--- src/rtl/rshift_pkg.sv ---
// Shared types and helpers for the arbitrated 8-bit logical right shifter.
package rshift_pkg;
  localparam int DATA_W = 8;
  localparam int AMT_W  = 3;
  localparam int ID_MAX_W = 3;

  typedef struct packed {
    logic [DATA_W-1:0] data;
    logic [AMT_W-1:0]  amt;
  } req_beat_t;

  typedef struct packed {
    logic [DATA_W-1:0]   data;
    logic [ID_MAX_W-1:0] id;
  } res_beat_t;

  function automatic logic [DATA_W-1:0] lsr(input req_beat_t b);
    return b.data >> b.amt;
  endfunction
endpackage

--- src/rtl/rshift_arbiter_rr.sv ---
// Combinational round-robin pick: first requester after i_last, wrapping at NREQ.
module rr_arbiter #(
  parameter  int NREQ = 4,
  localparam int IDW  = $clog2(NREQ)
) (
  input  logic [NREQ-1:0] i_req,
  input  logic [IDW-1:0]  i_last,
  input  logic            i_en,
  output logic [NREQ-1:0] o_gnt,
  output logic [IDW-1:0]  o_idx,
  output logic            o_any
);
  logic [IDW-1:0] w_cand;

  always_comb begin
    o_gnt  = '0;
    o_idx  = '0;
    o_any  = 1'b0;
    w_cand = '0;
    for (int k = 1; k <= NREQ; k++) begin
      w_cand = IDW'((int'(i_last) + k) % NREQ);
      if (!o_any && i_req[w_cand]) begin
        o_any = 1'b1;
        o_idx = w_cand;
      end
    end
    // o_any/o_idx stay valid when disabled; only the grant is gated
    if (i_en && o_any) o_gnt[o_idx] = 1'b1;
  end
endmodule

--- src/rtl/rshift_arbiter.sv ---
// NREQ requesters share one 8-bit logical right shifter through a round-robin
// arbiter; results land in a single registered slot tagged with the winner id.
module rshift_arbiter
  import rshift_pkg::*;
#(
  parameter  int NREQ = 4,
  localparam int IDW  = $clog2(NREQ)
) (
  input  logic                     clk,
  input  logic                     rst,
  input  logic [NREQ-1:0]          req_valid,
  input  logic [NREQ*DATA_W-1:0]   req_data,
  input  logic [NREQ*AMT_W-1:0]    req_amt,
  output logic [NREQ-1:0]          req_ready,
  output logic                     out_valid,
  output logic [DATA_W-1:0]        out_data,
  output logic [IDW-1:0]           out_id,
  input  logic                     out_ready
);
  req_beat_t [NREQ-1:0] w_beat;
  logic [NREQ-1:0]      w_gnt;
  logic [IDW-1:0]       w_idx;
  logic                 w_any, w_free, w_en, w_acc;
  logic [IDW-1:0]       r_last, r_id;
  logic [DATA_W-1:0]    r_data;
  logic                 r_valid;

  for (genvar i = 0; i < NREQ; i++) begin : g_beat
    assign w_beat[i] = '{data: req_data[i*DATA_W +: DATA_W], amt: req_amt[i*AMT_W +: AMT_W]};
  end

  // Slot frees up in the same cycle the consumer drains it, so no bubble
  assign w_free = !r_valid || out_ready;
  assign w_en   = w_free && !rst;

  rr_arbiter #(.NREQ(NREQ)) u_arb (
    .i_req  (req_valid),
    .i_last (r_last),
    .i_en   (w_en),
    .o_gnt  (w_gnt),
    .o_idx  (w_idx),
    .o_any  (w_any)
  );

  assign w_acc     = w_en && w_any;
  assign req_ready = w_gnt;

  always_ff @(posedge clk or posedge rst) begin
    if (rst) begin
      r_valid <= 1'b0;
      r_data  <= '0;
      r_id    <= '0;
      r_last  <= IDW'(NREQ-1);
    end else if (w_acc) begin
      r_valid <= 1'b1;
      r_data  <= lsr(w_beat[w_idx]);
      r_id    <= w_idx;
      r_last  <= w_idx;
    end else if (w_free) begin
      r_valid <= 1'b0;
    end
  end

  assign out_valid = r_valid;
  assign out_data  = r_data;
  assign out_id    = r_id;
endmodule

--- config.mk ---
export PLATFORM = asap7
export DESIGN_NAME = rshift_arbiter
export DESIGN_NICKNAME = d
export VERILOG_FILES = /design/src/rtl/rshift_pkg.sv /design/src/rtl/rshift_arbiter_rr.sv /design/src/rtl/rshift_arbiter.sv
export SDC_FILE = /design/constraint.sdc
export NUM_CORES = 1
export LEC_CHECK = 0
export BUFFER_PORTS_ARGS = -buffer_cell BUFx4_ASAP7_75t_R
export CAP_MARGIN = 20
export CORE_MARGIN = 1.2
export CORE_UTILIZATION = 35
export CORNER = WC
export DETAILED_ROUTE_END_ITERATION = 16
export GPL_ROUTABILITY_DRIVEN = 1
export PLACE_DENSITY = 0.65
export SLEW_MARGIN = 20
export SYNTH_ARGS = -nofsm -noshare
export SYNTH_HDL_FRONTEND = slang
export SYNTH_SLANG_ARGS = --single-unit
--- constraint.sdc ---
# times in ps, capacitances in fF
create_clock -name clk -period 1086 [get_ports clk]
set_input_delay 54.3 -clock clk [delete_from_list [all_inputs] [get_ports clk]]
set_output_delay 54.3 -clock clk [all_outputs]
set_load 1 [all_outputs]
## After elaboration in Yosys (flattened, before gate mapping)

Cells that the tools add are included.

| storage, ports and cells | value |
|---|---|
| flip-flop bits (word level) | 13 |
| bits of input ports | 51 |
| output and inout port bits | 15 |
| logic and storage cells | 51 |

| operators by class | value |
|---|---|
| $add $sub $neg | 4 |
| order comparisons | 6 |
| shifts and indexed selects | 1 |
| mux-type cells | 23 |
| reductions and logical operators | 13 |

Operators by type and width:

| operator | number |
|---|---|
| $bmux 11 s2 | 1 |
| $lt 2x3->1 const B | 5 |
| $mux 1 | 11 |
| $mux 11 | 1 |
| $bmux 1 s2 | 4 |
| $mux 2 | 4 |
| $shr 8x3->8 | 1 |
| $logic_and 1x1->1 | 6 |
| $logic_not 1->1 | 5 |
| $add 2x1->2 const B | 2 |
| $add 2x2->2 const B | 2 |
| $mux 4 | 1 |
| $demux 1 s2 | 1 |
| $ge 2x1->1 const B | 1 |
| $reduce_bool 2->1 | 1 |
| $logic_or 1x1->1 | 1 |

## Depth between registers and ports, before layout

Gate-level depths: netlist of the first run.

| logic depth | value |
|---|---|
| depth in word-level cells | 18 |
| depth in mapped cells | 11 |
| gate-level depth less buffers | 8 |

## Hierarchy

From an unflattened synthesis of the first run, not the netlist that was laid out.

| second synthesis, totals | value |
|---|---|
| cell total of the unflattened synthesis | 198 |
| area, all modules | 22.176 µm² |

By module, submodules not included:

| module | instances | cells an instance | area each (µm²) |
|---|---|---|---|
| rshift_arbiter | 1 | 167 | 18.969 |
| rr_arbiter | 1 | 31 | 3.208 |

## Worst setup path before layout of the first run

Ideal clock, no wire load.

| timing path | value |
|---|---|
| path type | reg-to-reg |
| start | register r_last[1] |
| end | register r_data[2], in the netlist out_data[2] |
| library setup time | 13.8 ps |
| data arrival time | 539.3 ps |
| required time | 1072.2 ps |
| path slack | 532.9 ps |
| cell stages (with the launch flop) | 8 |
| clock period less this slack | 553.1 ps |
| cells stage by stage | DFFASRHQNx1 > OA211x2 > OAI21x1 > AOI211x1 > OA211x2 > AO21x2 > AND2x2 > AO222x2 |

| between the ends | value |
|---|---|
| longest elaborated chain between the ends | 16 |

RTL lines:

| item | line | RTL |
|---|---|---|
| from (decl) | rshift_arbiter.sv:24 | `logic [IDW-1:0] r_last, r_id;` |
| from (signal assigned) | rshift_arbiter.sv:53 | `r_last <= IDW'(NREQ-1);` |
| from (signal assigned) | rshift_arbiter.sv:58 | `r_last <= w_idx;` |
| $add 2x1->2 | rshift_arbiter_rr.sv:21 | `w_cand = IDW'((int'(i_last) + k) % NREQ);` |
| $bmux 1 s2 | rshift_arbiter_rr.sv:22 | `if (!o_any && i_req[w_cand]) begin` |
| $mux 1 (implied by the code) | rshift_arbiter_rr.sv:22 |  |
| $mux 1 | rshift_arbiter_rr.sv:22 |  |
| $logic_not 1->1 | rshift_arbiter_rr.sv:22 |  |
| $logic_and 1x1->1 | rshift_arbiter_rr.sv:22 |  |
| $mux 1 | rshift_arbiter_rr.sv:22 |  |
| $logic_not 1->1 | rshift_arbiter_rr.sv:22 |  |
| $logic_and 1x1->1 | rshift_arbiter_rr.sv:22 |  |
| $mux 1 | rshift_arbiter_rr.sv:22 |  |
| $logic_not 1->1 | rshift_arbiter_rr.sv:22 |  |
| $logic_and 1x1->1 | rshift_arbiter_rr.sv:22 |  |
| $mux 2 | rshift_arbiter_rr.sv:22 |  |
| $bmux 11 s2 | rshift_arbiter.sv:56 | `r_data <= lsr(w_beat[w_idx]);` |
| $mux 11 (implied by the code) | rshift_arbiter.sv:56 |  |
| $shr 8x3->8 | rshift_pkg.sv:18 | `return b.data >> b.amt;` |
| to (signal assigned) | rshift_arbiter.sv:56 |  |
| to (decl) | rshift_arbiter.sv:25 | `logic [DATA_W-1:0] r_data;` |

Parallel ways exist; a longest one is shown, timed or not. The select of a mux whose other input is x is not followed.
A chain may end at the register's enable or synchronous reset.

## Worst setup path in the final report of the first run

| timing path | value |
|---|---|
| start | register r_last[1] |
| end | register r_data[4], in the netlist out_data[4] |

Same word-level chain as after synthesis.

==> results_dict.tcl, run 1 <==
set metrics [dict create \
    route.detailed.drc 0 \
    cts.sinks 13 \
    yosysSeqAreaShare_pct 23.72 \
    postLayoutCoreUtil_pct 51.98 \
    insertedDiodeCount 0 \
    first_pass_iters 5 \
    vias 1825 \
    crit_path_max_incr_delay_ps 143 \
    ys.flop_type "DFFASRHQNx1" \
    initial_core_util_pct 37.43 \
    cts_root_buf "BUFx2" \
    final_nets 286 \
    synth_area_um2 20.78 \
    vias_per_cell 6.337 \
    slew_headroom_pct 31.18 \
    yosysTopAreaCell "DFFASRHQNx1" \
    cpMaxStageDelayCell "AOI211x1" \
    fp.dieW_um 10.10 \
    cts_tree "done" \
    finalCritPeriodShare_pct 64.98 \
    stdcell_area_um2 28.85 \
    postCtsSetupRepairBufs 0 \
    clk_pin_slew_ps 39 \
    routedWlPerCell_um 1.691 \
    power_leakage_nw 303.8 \
    place_area_um2 28.56 \
    hold_viol_final 0 \
    outcome "completed" \
    synth.yosys.warnings 1 \
    powerDensity_mw_per_mm2 2947 \
    synthTopCellsByArea "DFFASRHQNx1, AND2x2, AO221x1" \
    dieArea_um2 102.1 \
    max-clock-path-buffers 2 \
    rsz0062_at_grt "no" \
    rows 27 \
    hold_path.class "input port to register" \
    max-vdd-ir-drop_v 0.0005705 \
    area_growth_pct 38.88 \
    start_kind "register" \
    htree_num_levels 1 \
    syn-instance-count 164 \
    synth_seq_cells 13 \
    ios 66 \
    finalSetupViolations 0 \
    drv_slew 0 \
    drive_gt1_share_pct 53.42 \
    whs_ps 32.89 \
    worst_pin_slew_ps 220.2 \
    ys_top_cells_by_count "AND2x2, INVx1, AO221x1" \
    critPathMaxFanout 25 \
    dp_hpwl_um 420 \
    end_kind "register" \
    hold_buffers 0 \
    postRouteAntennaNets 0 \
    cts_repair_resize_count 0 \
    regArea_um2 4.928 \
    worstSkewPairLatency_ps 62 \
    cts_buffers 3 \
    final.setup.tns_ps 0 \
    totalWireLength_um 487 \
    fmax_ghz 1.417 \
    routabilityCongestion 0.5234 \
    path_class "register to register" \
    required_ps 1118 \
    die_h_um 10.10 \
    fillers 314 \
    fin_total_pwr_uw 85.03 \
    timing.final.ws_setup_ps 380.3 \
    grt_max_degree 26 \
    period_minus_slack_ps 705.7 \
    drv_cap 0 \
    grt.total_usage_pct 6.007 \
    drt_iter0_drc 54 \
    syn_avg_cell_area_um2 0.1267 \
    worst_ep_arrival_time_ps 738 \
    instances_no_fill 288 \
    core_area_um2 55.51 \
    synth.most_common_cell "AND2x2" \
    pre_cts_ws_ps 386.6 \
    multi_input_area_um2 14.16 \
    grt-ovfl-total 0 \
    crit_chain "OA211x2 > OAI21x1 > AOI211x1 > NOR2x2 > AO211x2 > OA21x2 > AO22x1" \
    fin_skew_ps 6.107 \
    synth_top_area_share_pct 23.72 \
    synthDistinctLibCells 29 \
    port-buffer-count 65 \
    grt_pass1_wl_um 803 \
    ys_async_sr_fraction_pct 100.0 \
    placedCellCount 284 \
    grt_pass1_vias 1778 \
]
[cell families (layout without fill, tap and decap cells)]
logic type	Yosys count	count (layout)	synth area share, %
flops	13	13	23.72
compound gates	68	68	43.86
buf+inv	27	85	7.930
simple gates	55	55	24.28
other cells	1	13	0.2105
[where the power goes]
part | leakage (nW) | total [mW] | internal [mW] | switching, mW
Clock | 3.77 | 0.00646 | 0.00290 | 0.00355
Combinational | 270 | 0.0611 | 0.0334 | 0.0274
Sequential | 30.0 | 0.0175 | 0.0154 | 0.00208
[layout make-up]
| class | instances | area share [%] |
|---|---|---|
| clock buffer | 4 | 1.011 |
| inverter | 16 | 2.425 |
| multi-input combinational | 123 | 49.07 |
| sequential | 13 | 17.08 |
| tap | 54 | 5.457 |
| tie | 13 | 1.971 |
| timing repair buffer | 65 | 22.99 |
[metal layers]
layer  routed length (µm)  global-route usage, %
M2                    184                  13.05
M3                    203                  10.47
M4                     63                  3.387
M5                     35                  2.763
M6                      0                      0
M7                      0                      0
[state kept, by name, indices dropped and copies added (netlist names)]
name / count
out_valid: 1
r_last: 2
out_data: 8
out_id: 2
[cell usage in the layout (no fill, tap or decap), drive strengths merged, types with 5 or more instances in the layout]
master	netlist	layout
AND2	27	27
AND3	11	11
AO21	9	9
AO221	14	14
AOI21	6	6
BUF	11	69
DFFASRHQN	13	13
INV	16	16
NOR2	5	5
OA21	5	5
OA211	10	10
OAI21	6	6
TIEHI	1	13
[worst paths after layout]
check / endpoint / depth (start not counted) / from / slack (ps)
max: out_data[4] / 7 / r_last[1] / 380
min: out_valid / 3 / out_ready / 33
max reg2reg: out_data[4] / 7 / r_last[1] / 380
min reg2reg: out_id[1] / 1 / out_id[1] / 84
max in group asynchronous: r_last[1] / 2 / rst / 959
min in group asynchronous: out_id[1] / 2 / rst / 42
[worst max-delay path, delay by kind of cell (launching register included)]
kind,cells,cell delay (ps)
AND/OR/NAND/NOR,1,75
flip-flops,1,126
AO/OA/AOI/OAI,6,472
No activity file was read; power rests on OpenSTA's default activity.
==> run 2, diff against run 1 <==
Settings changed: PLACE_DENSITY 0.65 to 0.67.
Clock period 1086 ps to 620 ps, I/O delays scaled along.
==> run 2 against run 1 <==
Compared with the run above:
- via count up 0.60%
- largest cell class unchanged
- clock-buffer cell count unchanged
- cell count increased by 1.7%
- wire length is 0.62% lower
- critical path depth is the same
- worst hold slack got worse by 20 ps
- cell area up 1.5%
- global-route usage shrank 0.11 points
- highest routed layer unchanged
- clock skew decreased by 2.1 ps
==> results_dict.tcl, run 2 (synthesis results as in run 1) <==
set metrics [dict create \
    outcome "completed" \
    ios 66 \
    max-clock-path-buffers 2 \
    cts_repair_resize_count 0 \
    regArea_um2 4.928 \
    grt-ovfl-total 0 \
    cts_buffers 3 \
    critPathMaxFanout 14 \
    grt_use_m2_pct 12.61 \
    htree_num_levels 1 \
    insertedDiodeCount 0 \
    required_ps 676 \
    end_kind "register" \
    route.detailed.drc 0 \
    worst_pin_slew_ps 186.0 \
    busiest_layer "M2" \
    largest_register_ffs 8 \
    fin_skew_ps 4.022 \
    grtUsagem4_pct 3.105 \
    cts.sinks 13 \
    grt.total_usage_pct 5.901 \
    drt_iter0_drc 74 \
    period_minus_slack_ps 588.0 \
    vias 1836 \
    grt_pass1_wl_um 774 \
    rows 27 \
    port-buffer-count 65 \
    die_h_um 10.10 \
    power_leakage_nw 311.5 \
    routedWlPerCell_um 1.652 \
    clk_pin_slew_ps 38 \
    drive_gt1_share_pct 54.39 \
    cts_tree "done" \
    vias_per_cell 6.266 \
    fillers 319 \
    routabilityCongestion 0.5272 \
    powerDensity_mw_per_mm2 5157 \
    drv_slew 0 \
    dieArea_um2 102.1 \
    m3_usage_pct 10.23 \
    path_class "register to register" \
    final.setup.tns_ps 0 \
    final_cell_mix "BUFx4, AND2x2, INVx1, AO221x1" \
    slew_headroom_pct 41.88 \
    finalSetupViolations 0 \
    final_nets 291 \
    grt_max_degree 16 \
    postRouteAntennaNets 0 \
    final_common_cell "BUFx4" \
    totalWireLength_um 484 \
    drv_cap 0 \
    first_pass_iters 4 \
    hold_path.class "input port to register" \
    initial_core_util_pct 37.43 \
    postLayoutCoreUtil_pct 52.77 \
    hold_viol_final 0 \
    max-vdd-ir-drop_v 0.001238 \
    worstSkewPairLatency_ps 61 \
    worst_ep_arrival_time_ps 644 \
    rsz0062_at_grt "no" \
    start_kind "register" \
    postCtsSetupRepairBufs 0 \
    area_growth_pct 40.99 \
    fp.dieW_um 10.10 \
    dp_hpwl_um 428 \
    grt_pass1_vias 1759 \
    cts_root_buf "BUFx2" \
    hold_buffers 0 \
    core_area_um2 55.51 \
    fmax_ghz 1.701 \
    finalCritPeriodShare_pct 94.84 \
    multi_input_area_um2 14.16 \
]
-- run 2: cell types whose count changed in the layout (fill, tap and decap cells not counted), sizes merged --
cell  change
BUF       +5
-- run 2: metrics by stage --
step	setup WS (ps)	cells	hold slack (ps)	cell area, µm²	power, mW
after floorplan	66.91	176	46.14	21.30	0.1161
after global placement	36.96	288	84.32	28.85	0.1394
after detailed placement	26.07	288	84.78	28.85	0.1401
after CTS	19.45	292	10.26	29.15	0.1511
after global routing	0.7000	293	6.943	29.29	0.1592
final	31.97	293	12.64	29.29	0.1510
-- run 2: where the power goes --
group,total [mW],internal (mW),switching (mW)
sequential,0.0305,0.0269,0.00363
clock,0.0114,0.00509,0.00632
combinational,0.109,0.0602,0.0486
-- run 2: worst max-delay path, stage by stage, from the launching register on --
cell and delay, ps:
DFFASRHQNx1 122, AOI211x1 51, OR3x2 89, AOI211x1 87, NOR2x2 74, AO21x2 63
AND2x2 33, AO222x2 61
-- run 2: final timing paths --
check,start,end,slack (ps),cells past startpoint
max,r_last[0],out_data[2],32,7
min,out_ready,out_valid,13,3
max reg2reg,r_last[0],out_data[2],32,7
min reg2reg,out_id[0],out_id[0],85,1
max in group asynchronous,rst,r_last[1],509,2
min in group asynchronous,rst,out_valid,22,2
-- run 2: area by class of cell --
type	instances	share of cell area, %
Sequential cell	13	16.82
Tap cell	54	5.376
Clock buffer	4	0.9955
Tie cell	13	1.941
Timing Repair Buffer	70	24.14
Multi-Input combinational cell	123	48.33
Inverter	16	2.389
-- run 2: layer usage --
layer	share of wire, %	wire, µm
M7	0	0
M4	13	63
M5	8.7	42
M2	36	175
M6	0	0
M3	42	203
==> run 3, diff against run 2 <==
Settings changed: ABC_AREA from default to 1, PLACE_DENSITY 0.67 to 0.63, TNS_END_PERCENT from default to 1.
==> run 3 against run 2 <==
Compared with the run above:
- the run now ends with negative setup slack unresolved
- first-iteration DRC count down 55%
- worst hold slack worse by 4.2 ps
- non-clock buffer count up 55
- via count up 54%
- fmax down 7.3%
- setup slack worse by 46 ps
- area after synthesis up 51%
- synthesized cell count up 82%
- die area up 38%
- largest cell class unchanged
==> results_dict.tcl, run 3 <==
set metrics [dict create \
    cts_buffers 3 \
    insertedDiodeCount 0 \
    fp.dieW_um 11.85 \
    slew_headroom_pct 42.29 \
    vias 2832 \
    period_minus_slack_ps 634.2 \
    violations "negative setup slack" \
    yosysTopAreaCell "NAND2x1" \
    clk_pin_slew_ps 40 \
    synthXorXnorAreaFrac_pct 1.025 \
    grt_pass1_vias 2703 \
    hold_path.class "input port to register" \
    hold_path_depth 3 \
    hp-start "out_ready" \
    worst_path_dominant_cell_family "simple AND/OR/NAND/NOR gates" \
    finalCritPeriodShare_pct 102.3 \
    vias_per_cell 5.698 \
    multi_input_area_um2 22.66 \
    r2r_cells 17 \
    routabilityCongestion 0.5598 \
    synth.most_common_cell "NAND2x1" \
    drive_gt1_share_pct 36.83 \
    postRouteAntennaNets 0 \
    dp_hpwl_um 622 \
    ys_top_cells_by_count "NAND2x1, INVx1, AOI21x1" \
    initial_core_util_pct 36.27 \
    totalWireLength_um 722 \
    timing.rr.end "out_data[1]" \
    whs_ps 8.439 \
    holdPathEnd "out_valid" \
    cpMaxStageDelayCell "DFFASRHQNx1" \
    cts_tree "done" \
    route.detailed.drc 0 \
    crit_path_max_incr_delay_ps 99 \
    r2r_slack_ps -14 \
    port-buffer-count 65 \
    ys.flop_type "DFFASRHQNx1" \
    htree_num_levels 1 \
    final_cell_mix "BUFx4, NAND2x1, INVx1, AOI21x1, OAI21x1" \
    crit_chain "BUFx6f > BUFx12f > XOR2x2 > OAI21x1 > NAND2x2 > NAND2x2 > NOR2x1 > INVx1 > NAND2x1 > BUFx6f > AOI21x1 > NOR2x2 > BUFx3 > NAND2x1 > AOI21x1 > OAI21x1 > NAND3x1" \
    cts_root_buf "BUFx2" \
    core_area_um2 86.26 \
    grt_pass1_wl_mm 1.197 \
    r2r-start "r_last[0]" \
    ios 66 \
    syn_avg_cell_area_um2 0.1046 \
    max-clock-path-buffers 2 \
    die_h_um 11.85 \
    fin_skew_ps 6.017 \
    cts.sinks 13 \
    drv_slew 0 \
    worst-path-buf-inv 5 \
    synthSimpleGateAreaFrac_pct 34.48 \
    grt-ovfl-total 0 \
    area_growth_pct 46.88 \
    finalSetupViolations 6 \
    outcome "finished, violations left" \
    drt_iter0_drc 33 \
    regArea_um2 4.928 \
    instances_no_fill 497 \
    fmax_ghz 1.577 \
    worst_pin_slew_ps 184.7 \
    synthTopCellsByArea "NAND2x1, AOI21x1, DFFASRHQNx1" \
    synthDistinctLibCells 24 \
    grt.total_usage_pct 6.452 \
    synth.yosys.warnings 1 \
    critPathMaxFanout 8 \
    fillers 488 \
    synth_area_um2 31.29 \
    synth_top_area_share_pct 18.17 \
    yosysSeqAreaShare_pct 15.75 \
    worstSkewPairLatency_ps 62 \
    pre_cts_ws_ps -31.72 \
    path_class "register to register" \
    cp-startpoint "r_last[0]" \
    final_nets 481 \
    first_pass_iters 2 \
    drv_cap 0 \
    required_ps 650 \
    rsz0062_at_grt "yes" \
    rows 34 \
    hold_viol_final 0 \
    placedCellCount 479 \
    dieArea_um2 140.5 \
    routedWlPerCell_um 1.453 \
    final_common_cell "BUFx4" \
    start_kind "register" \
    ys_async_sr_fraction_pct 100.0 \
    synthAdderAreaFrac_pct 0 \
    synth_seq_cells 13 \
    worst_ep_arrival_time_ps 664 \
    synth_comb_area_leader "compound AO/OA/AOI/OAI gates" \
    timing.final.ws_setup_ps -14.20 \
    grt_max_degree 14 \
    end_kind "register" \
    syn-instance-count 299 \
    synth_compound_area_share_pct 35.14 \
    largest_register_ffs 8 \
]
run 3: cell count changes in the layout (fill, tap and decap cells not counted), moves of 12 or more:
| cell | before | now |
|---|---|---|
| NAND2x1 | 3 | 59 |
| INVx1 | 16 | 57 |
| AOI21x1 | 6 | 43 |
| OAI21x1 | 6 | 41 |
| AND2x2 | 27 | 4 |
| BUFx2 | 8 | 29 |
| NOR2x1 | 4 | 24 |
| BUFx3 | 0 | 17 |
| BUFx6f | 1 | 17 |
| AO221x1 | 14 | 0 |
| NAND2x2 | 0 | 12 |
run 3: cell type report:
cell class	instances	area share (%)
Timing Repair Buffer	125	27.60
Inverter	62	6.187
Tie cell	13	1.237
Sequential cell	13	10.72
Clock buffer	4	0.6345
Multi-Input combinational cell	212	49.30
Tap cell	68	4.315
run 3: through the flow:
stage | cell area, µm² | setup TNS [ps] | utilization (%)
floorplan | 31.86 | -101.5 | -
global placement | 43.51 | -155.6 | 50.44
detailed placement | 43.51 | -181.5 | 50.44
CTS | 45.18 | -146.3 | 52.38
global route | 45.96 | -265.2 | 53.28
finish | 45.96 | -40.07 | 53.28
run 3: worst max-delay path by stage:
stage	cells after the start	to
final	17	out_data[1]
after global routing	17	out_data[1]
after CTS	17	out_data[1]
after floorplan	18	out_data[0]
after global placement	15	out_data[1]
after detailed placement	15	out_data[1]
run 3: kinds of logic (layout without fill, tap and decap cells):
family,count (synthesis),count (layout)
DFF,13,13
xor gates and xnor gates,2,2
and+or+nand+nor,114,114
buffers and inverters,73,191
other,1,13
AOI/OAI and AO/OA,96,96
run 3: metal layers:
metal	global-route usage (%)	routed length, µm	vias to the layer above
M1	-	-	1178
M2	15.38	292	1474
M3	12.16	319	152
M4	2.373	82	28
M5	1.524	28	0
M6	0	0	0
M7	0	0	-
run 3: worst min-delay path, stage by stage:
cell and delay [ps]:
BUFx4 27, INVx1 12, AO21x1 29
run 3: repair_timing:
action	CTS	global route
gates resized for setup	12	8
setup buffers	10	4
endpoints found under the hold margin	0	0
endpoints found under the setup margin	9	12
pin swaps	17	11
hold buffers	0	0
cloned	1	0
Power of run 3 is left out: the tool's default activity adds up to more than one toggle a clock period on the data nets, which glitch-free logic cannot reach.
